`config.mk`:
```
export PLATFORM = ihp-sg13g2
export DESIGN_NAME = pc_fetch_unit_flat
export DESIGN_NICKNAME = d
export VERILOG_FILES = /design/src/rtl/pc_fetch_unit_if.sv /design/src/rtl/pc_fetch_unit.sv /design/src/flat_wrapper.sv
export SDC_FILE = /design/constraint.sdc
export NUM_CORES = 1
export LEC_CHECK = 0
export ABC_AREA = 0
export BUFFER_PORTS_ARGS = -buffer_cell sg13g2_buf_4
export CAP_MARGIN = 0
export CORE_ASPECT_RATIO = 1.4
export CORE_MARGIN = 18
export CORE_UTILIZATION = 49
export DETAILED_ROUTE_END_ITERATION = 8
export HOLD_SLACK_MARGIN = 0.15
export PLACE_DENSITY = 0.81
export SETUP_SLACK_MARGIN = 0.1
export SLEW_MARGIN = 20
export SYNTH_ARGS = -nofsm -noshare
export SYNTH_HDL_FRONTEND = slang
export SYNTH_SLANG_ARGS = --single-unit
```
`constraint.sdc`:
```
create_clock -name clk -period 1.2 [get_ports clk]
set_input_delay 0.06 -clock clk [delete_from_list [all_inputs] [get_ports clk]]
set_output_delay 0.06 -clock clk [all_outputs]
set_load 0.03 [all_outputs]
```
`src/rtl/pc_fetch_unit_if.sv`:
```
// Instruction-memory request/response bus between the fetch unit and imem.
interface pc_fetch_unit_if;
  logic        imem_req;
  logic [31:0] imem_addr;
  logic        imem_gnt;
  logic        imem_rvalid;
  logic [31:0] imem_rdata;

  modport master (
    output imem_req,
    output imem_addr,
    input  imem_gnt,
    input  imem_rvalid,
    input  imem_rdata
  );

  modport slave (
    input  imem_req,
    input  imem_addr,
    output imem_gnt,
    output imem_rvalid,
    output imem_rdata
  );
endinterface

```
`src/rtl/pc_fetch_unit.sv`:
```
// PC register and instruction-fetch front end: single outstanding imem
// request, IF/ID slot with a one-entry skid buffer, redirect/flush.
module pc_fetch_unit #(
  parameter logic [31:0] RESET_PC  = 32'h0000_0000,
  parameter logic [31:0] NOP_INSTR = 32'h0000_0013
) (
  input  logic                    clk,
  input  logic                    rst_n,
  input  logic [31:0]             next_pc,
  input  logic                    redirect,
  input  logic                    stall,
  output logic [31:0]             pc_out,
  output logic [31:0]             pc_plus4,
  pc_fetch_unit_if.master         imem,
  output logic                    if_valid,
  output logic [31:0]             if_pc,
  output logic [31:0]             if_instr
);

  typedef enum logic [1:0] {
    S_REQ  = 2'd0,
    S_WAIT = 2'd1,
    S_HOLD = 2'd2
  } state_e;

  state_e      state_q, state_d;
  logic [31:0] pc_q, pc_d;
  logic        kill_q, kill_d;
  logic        if_valid_q, if_valid_d;
  logic [31:0] if_pc_q, if_pc_d;
  logic [31:0] if_instr_q, if_instr_d;
  // Skid buffer occupancy is implied by state_q == S_HOLD.
  logic [31:0] skid_pc_q, skid_pc_d;
  logic [31:0] skid_instr_q, skid_instr_d;
  logic [31:0] pc_inc;

  assign pc_inc         = pc_q + 32'd4;
  assign pc_out         = pc_q;
  assign pc_plus4       = pc_inc;
  assign imem.imem_req  = (state_q == S_REQ);
  assign imem.imem_addr = pc_q;
  assign if_valid       = if_valid_q;
  assign if_pc          = if_pc_q;
  assign if_instr       = if_instr_q;

  // Next-state logic: redirect overrides stall and data capture.
  always_comb begin
    state_d      = state_q;
    pc_d         = pc_q;
    kill_d       = kill_q;
    if_valid_d   = if_valid_q;
    if_pc_d      = if_pc_q;
    if_instr_d   = if_instr_q;
    skid_pc_d    = skid_pc_q;
    skid_instr_d = skid_instr_q;

    // Decode consumes the slot; may be overwritten by new data below.
    if (if_valid_q && !stall) begin
      if_valid_d = 1'b0;
    end

    if (redirect) begin
      pc_d       = next_pc;
      if_valid_d = 1'b0;
      if_instr_d = NOP_INSTR;
      unique case (state_q)
        S_REQ: begin
          if (imem.imem_gnt) begin
            state_d = S_WAIT;
            kill_d  = 1'b1;
          end
        end
        S_WAIT: begin
          if (imem.imem_rvalid) begin
            state_d = S_REQ;
            kill_d  = 1'b0;
          end else begin
            kill_d  = 1'b1;
          end
        end
        S_HOLD:  state_d = S_REQ;
        default: state_d = S_REQ;
      endcase
    end else begin
      unique case (state_q)
        S_REQ: begin
          if (imem.imem_gnt) begin
            state_d = S_WAIT;
          end
        end
        S_WAIT: begin
          if (imem.imem_rvalid) begin
            if (kill_q) begin
              kill_d  = 1'b0;
              state_d = S_REQ;
            end else if (!if_valid_q || !stall) begin
              if_valid_d = 1'b1;
              if_pc_d    = pc_q;
              if_instr_d = imem.imem_rdata;
              pc_d       = pc_inc;
              state_d    = S_REQ;
            end else begin
              skid_pc_d    = pc_q;
              skid_instr_d = imem.imem_rdata;
              pc_d         = pc_inc;
              state_d      = S_HOLD;
            end
          end
        end
        S_HOLD: begin
          if (!stall) begin
            if_valid_d = 1'b1;
            if_pc_d    = skid_pc_q;
            if_instr_d = skid_instr_q;
            state_d    = S_REQ;
          end
        end
        default: state_d = S_REQ;
      endcase
    end
  end

  // State and datapath registers.
  always_ff @(posedge clk or negedge rst_n) begin
    if (!rst_n) begin
      state_q      <= S_REQ;
      pc_q         <= RESET_PC;
      kill_q       <= 1'b0;
      if_valid_q   <= 1'b0;
      if_pc_q      <= '0;
      if_instr_q   <= NOP_INSTR;
      skid_pc_q    <= '0;
      skid_instr_q <= '0;
    end else begin
      state_q      <= state_d;
      pc_q         <= pc_d;
      kill_q       <= kill_d;
      if_valid_q   <= if_valid_d;
      if_pc_q      <= if_pc_d;
      if_instr_q   <= if_instr_d;
      skid_pc_q    <= skid_pc_d;
      skid_instr_q <= skid_instr_d;
    end
  end

endmodule
```
`src/flat_wrapper.sv`:
```
// flat-port wrapper written by rule: the top's interface ports become plain ports
module pc_fetch_unit_flat 
#(
  parameter logic [31:0] RESET_PC  = 32'h0000_0000,
  parameter logic [31:0] NOP_INSTR = 32'h0000_0013
)
  (clk, rst_n, next_pc, redirect, stall, pc_out, pc_plus4, if_valid, if_pc, if_instr, imem_imem_req, imem_imem_addr, imem_imem_gnt, imem_imem_rvalid, imem_imem_rdata);
  pc_fetch_unit_if imem_i ();
  input  logic clk;
  input  logic rst_n;
  input  logic [31:0] next_pc;
  input  logic redirect;
  input  logic stall;
  output logic [31:0] pc_out;
  output logic [31:0] pc_plus4;
  output logic if_valid;
  output logic [31:0] if_pc;
  output logic [31:0] if_instr;
  output wire logic [$bits(imem_i.imem_req)-1:0] imem_imem_req;
  output wire logic [$bits(imem_i.imem_addr)-1:0] imem_imem_addr;
  input wire logic [$bits(imem_i.imem_gnt)-1:0] imem_imem_gnt;
  input wire logic [$bits(imem_i.imem_rvalid)-1:0] imem_imem_rvalid;
  input wire logic [$bits(imem_i.imem_rdata)-1:0] imem_imem_rdata;
  assign imem_imem_req = imem_i.imem_req;
  assign imem_imem_addr = imem_i.imem_addr;
  assign imem_i.imem_gnt = imem_imem_gnt;
  assign imem_i.imem_rvalid = imem_imem_rvalid;
  assign imem_i.imem_rdata = imem_imem_rdata;
  pc_fetch_unit #(.RESET_PC(RESET_PC), .NOP_INSTR(NOP_INSTR)) u_core (.clk(clk), .rst_n(rst_n), .next_pc(next_pc), .redirect(redirect), .stall(stall), .pc_out(pc_out), .pc_plus4(pc_plus4), .imem(imem_i), .if_valid(if_valid), .if_pc(if_pc), .if_instr(if_instr));
endmodule
```
==> metrics.txt, run 1 <==
status finished with violations; failing checks max-fanout violations, negative setup slack; Seq cells post-synth around 160; die area between 40000 and 50000 sq um; fin util 79.0%; CP arrival between 1.5 and 2 ns; # Max-Cap Violations 0; pins over their fanout limit 1; RSZ-0062 raised after global routing true; Power Density about 800 nW/um^2; Final Instance Count excl. Fillers between 1000 and 1500; final hold violation count 0; I/O Pins ~230; commonest non-fill, non-tap cell in the layout buf_4; vias in the first global route 7571; WHS between 0.2 and 0.25 ns; CP endpoint kind output port; Pleak between 0.7 and 0.8 uW; Layout fillers around 1000; vias per cell between 5 and 6; Worst setup SP type flip-flop; Setup CP Type reg2out; Initial Util 49.5%; Metal2 WL approximately 24 mm; CP max FO 3; routed wl Metal3 roughly 16 mm; Clock Tree Buf Depth 3; Worst Max-Slew Pin Slew ~0.27 ns; register area share after synthesis between 50% and 60%; CTS H-tree lvls 5; vias post-DR between 7000 and 8000; Core Area around 31000 sq um; Worst R2R Setup Slack -0.38 ns; clock root cell buf_8; share of post-route cells with drive strength above 1 a little over two fifths; IO buf count 231; Worst-path clk slew roughly 0.030 ns; Inserted Diodes 0; ANT nets after route 0; Max Freq about 590 MHz; min Tclk post-route around 1.7 ns; synthesized cell area 15400 sq um; YS warnings 1; row count 55; DR WL Metal4 between 2 and 2.5 mm; syn avg cell area ~20 sq um; Max-slew headroom between 80% and 90%; synth unique cells 31; CTS tree done; # placed instances roughly 1100; Max IR drop VDD 22.8 mV; global route overflow 0; Final nets between 1000 and 1500; GPL Wtd Cong about 0.53; largest net degree at the start of global routing 17; fin. max-slew vios 0; initial antenna violation count 0; Area Overhead vs Synth 59.7%; worst skew pair latency 0.37 ns; Syn Nets 845; Critical Path RT 1.14 ns; Die X approximately 190 um; pre-CTS setup slack -0.0814 ns; most frequent cells in the layout buf_4 (238), mux2_1 (157), buf_1 (141); tapcell count 0; Global Route Usage Sum between 10% and 20%; first-pass GRT wire length ~60 mm; drt total wl between 40 and 50 mm; final worst slack -0.492 ns; chip height between 200 and 250 um; first-iteration detailed-routing DRC count 652; DP HPWL approximately 27 mm; hold crit path type in2reg; Pre-antenna DRT Iters 5; Final period util 141%; instance count of the mapped netlist a little under 800; setup_tns -14.98 ns; Residual DRC 0; Final Skew a little over 0.006 ns; Inserted Clock Buffers approximately 50; clock sinks approximately 160; # setup viols final between 100 and 150; drt wl/cell between 30 and 40 um
where the power goes:
group,total (uW),internal (uW),switching [uW]
Sequential,9180,8750,434
Combinational,4150,2100,2050
Clock,5900,4030,1870
Total,19200,14900,4360
final cells by class:
| cell class | count | area [sq um] | share of cell area, % |
|---|---|---|---|
| Clock buffer | 56 | 1550 | 6.34 |
| Inverter | 7 | 39.9 | 0.163 |
| Sequential cell | 164 | 8080 | 32.9 |
| Timing Repair Buffer | 557 | 8140 | 33.2 |
| Multi-Input combinational cell | 495 | 6690 | 27.3 |
| Clock inverter | 4 | 21.8 | 0.0888 |
sequential cells by signal (all words and copies together) (netlist names):
name,flops
u_core.if_pc,32
u_core.kill_q,1
u_core.if_instr,32
u_core.state_q,2
u_core.skid_instr_q,32
u_core.skid_pc_q,32
u_core.if_valid,1
u_core.imem.imem_addr,32
metal layers:
metal   global-route usage (%)  vias up  share of wire (%)
Metal5                       0        -                  0
Metal4                   0.419        0                4.9
Metal3                    15.7      284                 38
Metal2                    31.6     3669                 57
Metal1                       -     3741                  -
cells by family after synthesis:
| logic type | Yosys count | share of synthesized area (%) |
|---|---|---|
| DFF | 164 | 52.3 |
| AOI/OAI and AO/OA | 41 | 2.48 |
| buffers and inverters | 116 | 7.77 |
| muxes | 157 | 18.5 |
| and+or+nand+nor | 240 | 13.5 |
| xor gates and xnor gates | 57 | 5.39 |
timing repair:
action                     CTS  global route
setup buffers               50            45
setup endpoints to repair  182           199
hold endpoints to repair   116             0
gates resized for setup    147           110
hold buffers                70             0
pin swaps                   59            48
final timing paths:
check / startpoint / to / depth (start not counted)
worst max-delay path: u_core.imem.imem_addr[2]$_DFFE_PN0P_ / pc_plus4[31] / 7
worst min-delay path: next_pc[15] / u_core.imem.imem_addr[15]$_DFFE_PN0P_ / 4
worst max register to register: u_core.imem.imem_addr[17]$_DFFE_PN0P_ / u_core.imem.imem_addr[21]$_DFFE_PN0P_ / 13
worst min register to register: u_core.if_instr[25]$_DFFE_PN0P_ / u_core.if_instr[25]$_DFFE_PN0P_ / 2
max in group asynchronous: rst_n / u_core.if_pc[8]$_DFFE_PN0P_ / 5
min in group asynchronous: rst_n / u_core.if_instr[17]$_DFFE_PN0P_ / 3
metrics by stage:
| step | cell area, sq um | total power [uW] |
|---|---|---|
| after CTS | 23400 | 18900 |
| after global routing | 24500 | 19800 |
| after global placement | 19200 | 12600 |
| after floorplan | 15900 | 11100 |
| after detailed placement | 19200 | 12700 |
| final | 24500 | 19200 |
critical path: stages (launching register included):
cell and delay, ns:
dfrbpq_2 0.19, nand3_1 0.18, buf_1 0.12, nor3_2 0.13, and4_1 0.23, nand2b_1 0.10
xnor2_1 0.14, buf_4 0.16
synth_stat cells (all sizes together):
cell type  count  area, sq um
nand3         22          200
nand2         61          443
xor2          24          348
and2           5         45.4
xnor2         33          479
or2            2         18.1
a21o           2         25.4
a22oi          1         10.8
nor3          36          334
nand2b         3         32.7
nand4         10          109
nor2b          4         36.3
buf          109         1160
o21ai         32          290
dfrbpq       164         8030
a21oi          6         54.4
inv            7         38.1
or4            3         43.5
and3           7         88.9
and4           5         72.6
nor2          75          552
mux2         157         2850
nor4           6         87.1
nand3b         1         12.7
No activity file was read; power rests on OpenSTA's default activity.
==> inputs of run 2 (changes only) <==
Settings changed: PLACE_DENSITY 0.81 to 0.78.
==> metrics.txt, run 2 (synthesized netlist as in run 1, its figures left out) <==
first-iteration detailed-routing DRC count 718 (+10%); Final nets 1358 (+1.0%); pins over their fanout limit 1 (unchanged); CP endpoint kind output port; Reg2Reg Capture Point u_core.imem.imem_addr[14]$_DFFE_PN0P_; largest net degree at the start of global routing 17 (unchanged); Die X 186 um (unchanged); final hold violation count 0 (unchanged); Setup crit start u_core.imem.imem_addr[17]$_DFFE_PN0P_; DP HPWL 26.5 mm (-1.7%); reported net switching power 4450 uW (+2.0%); Power Density 774 nW/um^2 (-1.3%); Core Area 31000 sq um (unchanged); die area 45600 sq um (unchanged); ANT nets after route 0 (unchanged); sw frac 22.9% (+0.23 points); Worst-path clk slew 0.03 ns (about the same); hold crit path type in2reg; # setup viols final 140 (+36%); I/O Pins 232 (unchanged); Inserted Diodes 0 (unchanged); Area Overhead vs Synth 63.4%; worst skew pair latency 0.37 ns (about the same); Max Freq 607 MHz (+2.7%); drt total wl 44.5 mm (+5.6%); global route overflow 0 (unchanged); # Max-Cap Violations 0 (unchanged); drt wl/cell 34.3 um (+4.4%); RSZ-0062 raised after global routing true; first-pass GRT wire length 60.4 mm (+1.7%); Pint 15000 uW (+0.68%); Final Skew 0.00454 ns (-0.00167 ns); commonest non-fill, non-tap cell in the layout buf_4; clock sinks 164 (unchanged); Global Route Usage Sum 11.7% (+0.16 points); chip height 245 um (unchanged); Worst R2R Setup Slack -0.30 ns (+0.08 ns); Max IR drop VDD 17.2 mV (-25%); Seq pwr share 47.4% (-0.3 points); status finished with violations; most frequent cells in the layout buf_4 (240), mux2_1 (157), buf_1 (143); Clock Tree Buf Depth 3 (unchanged); initial antenna violation count 0 (unchanged); final worst slack -0.449 ns (+0.0438 ns); Clk network pwr share 30.6% (about the same); Pre-antenna DRT Iters 5 (unchanged); Pleak 0.697 uW (-2.8%); CTS tree done; crit path to pc_plus4[23]; Max-slew headroom 88.9% (-0.22 points); vias post-DR 7876 (+2.4%); fin. max-slew vios 0 (unchanged); Overall Power 19400 uW (+0.98%); Inserted Clock Buffers 49 (unchanged); Initial Util 49.5% (unchanged); Worst Max-Slew Pin Slew 0.278 ns (+0.00556 ns); Setup CP Type reg2out; Critical Path RT 1.14 ns (about the same); power share of the combinational group 21.9% (+0.3 points); IO buf count 231 (unchanged); CP max FO 7 (+4); Worst setup SP type flip-flop; row count 55 (unchanged); CP arrival 1.59 ns (-0.04 ns); cells on worst reg2reg path 10 (-3); vias per cell 6.07 (+1.3%); GPL Wtd Cong 0.533 (+0.72%); Residual DRC 0 (unchanged); failing checks max-fanout violations, negative setup slack; reg2reg start u_core.imem.imem_addr[2]$_DFFE_PN0P_; share of post-route cells with drive strength above 1 42.5% (-0.46 points); min Tclk post-route 1.65 ns (-0.0438 ns); vias in the first global route 7727 (+2.1%); CTS H-tree lvls 5 (unchanged); Final period util 137% (-3.6 points); tapcell count 0 (unchanged); clock root cell buf_8; pre-CTS setup slack -0.0555 ns (+0.0258 ns)
run 2: worst min path at each step:
| stage | from | endpoint | cells past startpoint |
|---|---|---|---|
| final | next_pc[25] | u_core.imem.imem_addr[25]$_DFFE_PN0P_ | 4 |
| after CTS | next_pc[25] | u_core.imem.imem_addr[25]$_DFFE_PN0P_ | 4 |
| after global placement | next_pc[17] | u_core.imem.imem_addr[17]$_DFFE_PN0P_ | 3 |
| after floorplan | rst_n | u_core.if_instr[0]$_DFFE_PN1P_ | 0 |
| after detailed placement | next_pc[27] | u_core.imem.imem_addr[27]$_DFFE_PN0P_ | 3 |
| after global routing | next_pc[24] | u_core.imem.imem_addr[24]$_DFFE_PN0P_ | 4 |
run 2: final cells by class:
cell class                 instances  area (sq um)
clock buffer                      56          1550
clock inverter                     4          21.8
fill                             989          5930
inverter                           7          38.1
multi-input combinational        495          6680
sequential                       164          8080
timing repair buffer             571          8730
run 2: power groups by stage:
stage	sequential (uW)	combinational (uW)	clock [uW]
CTS	9170	3990	5920
global placement	9190	3420	0
finish	9210	4260	5950
floorplan	9740	1350	0
global route	9290	4480	6210
detailed placement	9210	3470	0
run 2: timing repair:
action / 4_1_cts / 5_1_grt
pin swaps: 68 / 39
gates resized for setup: 187 / 91
hold endpoints to repair: 124 / 0
setup endpoints to repair: 167 / 192
setup buffers: 59 / 42
hold buffers: 78 / 0
run 2: per-stage QoR:
stage	TNS (ns)	cell area [sq um]	utilization, %	std cells	hold WS (ns)
3_5_place_dp	-0.548	19200	62.0	1058	0.228
3_3_place_gp	0	19200	62.0	1057	0.226
5_1_grt	-24.65	25100	80.9	1297	0.220
2_1_floorplan	-0.145	15900	-	775	0.157
4_1_cts	-8.90	24100	77.6	1255	0.218
6_report	-15.65	25100	80.9	1297	0.239
run 2: layer usage:
layer	vias up	global-route usage (%)	wire length (um)
Metal5	-	0	21
Metal4	5	0.324	2510
Metal3	319	16.0	16700
Metal2	3784	32.0	25300
Metal1	3768	-	-
run 2: worst max-delay path, cell delays in order (launching register included):
cell	delay [ns]
dfrbpq_2	0.19
and4_2	0.24
buf_8	0.10
nand3_1	0.13
buf_8	0.13
nor2_2	0.10
nand2_2	0.06
xnor2_1	0.10
buf_4	0.15
==> inputs of run 3 (changes only) <==
Settings changed: CORE_ASPECT_RATIO 1.4 to 1.1, CORE_UTILIZATION 49 to 30, GPL_ROUTABILITY_DRIVEN set to 1, PLACE_DENSITY 0.78 to not set.
==> metrics.txt, run 3 (synthesized netlist as in run 1, its figures left out) <==
status finished with violations; failing checks max-fanout violations, negative setup slack; # placed instances 1073 (+1.4%); GPL Wtd Cong 0.532 (-0.19%); Final Skew 0.00880 ns (+0.00426 ns); ANT nets after route 0 (unchanged); Worst setup SP type flip-flop; commonest non-fill, non-tap cell in the layout buf_4; Critical Path RT 1.44 ns (+0.30 ns); Setup CP Type reg2reg; GR Layer Usage Metal3 12.2% (-3.8 points); final hold violation count 0 (unchanged); Pre-antenna DRT Iters 4 (-1); Clock Tree Buf Depth 3 (unchanged); RSZ-0062 raised after global routing true; clock root cell buf_8; Initial Util 30.5% (-19 points); first-pass GRT wire length 58.2 mm (-3.8%); drt total wl 40.1 mm (-9.9%); Max-slew headroom 89.4% (+0.46 points); fin. max-slew vios 0 (unchanged); vias post-DR 7157 (-9.1%); drt wl/cell 31.1 um (-9.4%); most frequent cells in the layout buf_4 (228), mux2_1 (157), dfrbpq_1 (139); routed wl Metal3 17.9 mm (+7.6%); GR Metal4 Demand/Resource 0.0566% (-0.27 points); Hold Crit Depth 4 (unchanged); Overall Power 19300 uW (-0.63%); worst skew pair latency 0.37 ns (about the same); CP endpoint kind flip-flop; Final Instance Count excl. Fillers 1290 (-0.54%); clock sinks 164 (unchanged); cells on worst reg2reg path 16 (+6); tapcell count 0 (unchanged); min Tclk post-route 1.68 ns (+0.0309 ns); Final period util 140% (+2.6 points); largest net degree at the start of global routing 17 (unchanged); # Max-Cap Violations 0 (unchanged); DP HPWL 29.8 mm (+12%); Worst R2R Setup Slack -0.48 ns (-0.18 ns); row count 62 (+13%); Final nets 1350 (-0.59%); WHS 0.247 ns (+0.00835 ns); Core Area 50400 sq um (+62%); chip height 273 um (+11%); DR WL Metal4 494 um (-80%); CP max FO 4 (-3); Inserted Clock Buffers 49 (unchanged); Residual DRC 0 (unchanged); Pleak 1.87 uW (+170%); Multi-input gate area 6660 sq um (-0.30%); Power Density 772 nW/um^2 (-0.21%); final worst slack -0.480 ns (-0.0309 ns); Worst Max-Slew Pin Slew 0.267 ns (-0.0115 ns); Max Freq 595 MHz (-1.8%); CP arrival 1.92 ns (+0.33 ns); global route overflow 0 (unchanged); Max IR drop VDD 11.0 mV (-36%); first-iteration detailed-routing DRC count 329 (-54%); I/O Pins 232 (unchanged); Layout fillers 2721 (+180%); GR peak layer Metal2; Inserted Diodes 0 (unchanged); hold crit path type in2reg; Global Route Usage Sum 7.44% (-4.3 points); die area 68800 sq um (+51%); Metal2 WL 21.7 mm (-14%); Worst-path clk slew 0.03 ns (about the same); # setup viols final 53 (-62%); Storage cell area 8080 sq um (unchanged); share of post-route cells with drive strength above 1 43.3% (+0.77 points); Metal2 usage 18.0% (-14 points); vias in the first global route 7695 (-0.41%); Area Overhead vs Synth 62.8%; CTS H-tree lvls 5 (unchanged); pins over their fanout limit 1 (unchanged); IO buf count 231 (unchanged); Die X 252 um (+36%); CTS tree done; vias per cell 5.55 (-8.6%); initial antenna violation count 0 (unchanged)
-- run 3: cell types whose count changed in the layout (fill, tap and decap cells not counted), sizes merged --
| cell | before | now |
|---|---|---|
| dlygate4sd3 | 78 | 72 |
| buf | 549 | 548 |
-- run 3: critical path: stages, from the launching register on --
cell and delay, ns:
dfrbpq_2 0.18, and4_2 0.21, buf_2 0.09, buf_1 0.07, buf_1 0.07, buf_1 0.07, buf_1 0.08, buf_1 0.08
buf_1 0.07, buf_1 0.07, buf_1 0.06, nand4_1 0.09, buf_2 0.12, buf_1 0.08, nor2_2 0.05, xnor2_1 0.07
o21ai_1 0.09
-- run 3: layout make-up --
class / instances / share of cell area [%]
Clock buffer: 57 / 6.25
Clock inverter: 4 / 0.0871
Timing Repair Buffer: 563 / 34.5
Inverter: 7 / 0.152
Sequential cell: 164 / 32.3
Multi-Input combinational cell: 495 / 26.6
-- run 3: metal layers --
layer,part of all wire [%],vias up
Metal1,-,3754
Metal4,1.2,0
Metal5,0,-
Metal2,54,3304
Metal3,45,99
-- run 3: timing repair --
action,in CTS,in global routing
gates resized for setup,215,61
setup buffers,56,28
endpoints found under the setup margin,183,201
hold endpoints to repair,119,0
hold buffers,72,0
pin swaps,71,35
-- run 3: path summary, 6_finish.rpt --
kind,startpoint,to
max,u_core.imem.imem_addr[15]$_DFFE_PN0P_,u_core.imem.imem_addr[20]$_DFFE_PN0P_
min,next_pc[10],u_core.imem.imem_addr[10]$_DFFE_PN0P_
max reg2reg,u_core.imem.imem_addr[15]$_DFFE_PN0P_,u_core.imem.imem_addr[20]$_DFFE_PN0P_
min reg2reg,u_core.if_instr[0]$_DFFE_PN1P_,u_core.if_instr[0]$_DFFE_PN1P_
max in group asynchronous,rst_n,u_core.skid_pc_q[12]$_DFFE_PN0P_
min in group asynchronous,rst_n,u_core.skid_instr_q[9]$_DFFE_PN0P_
-- run 3: per-stage QoR --
stage,worst slack [ns],area (sq um),utilization (%),TNS [ns]
after detailed placement,-0.0479,19500,38.6,-1.36
after floorplan,-0.0433,15900,-,-0.145
after CTS,-0.394,24400,48.3,-11.73
after global placement,-0.0561,19500,38.6,-0.478
final,-0.480,25000,49.6,-13.19
after global routing,-0.586,25000,49.6,-22.73
-- run 3: where the power goes --
part           internal, uW  switching [uW]
clock                  4040            1910
combinational          2210            2000
sequential             8750             395
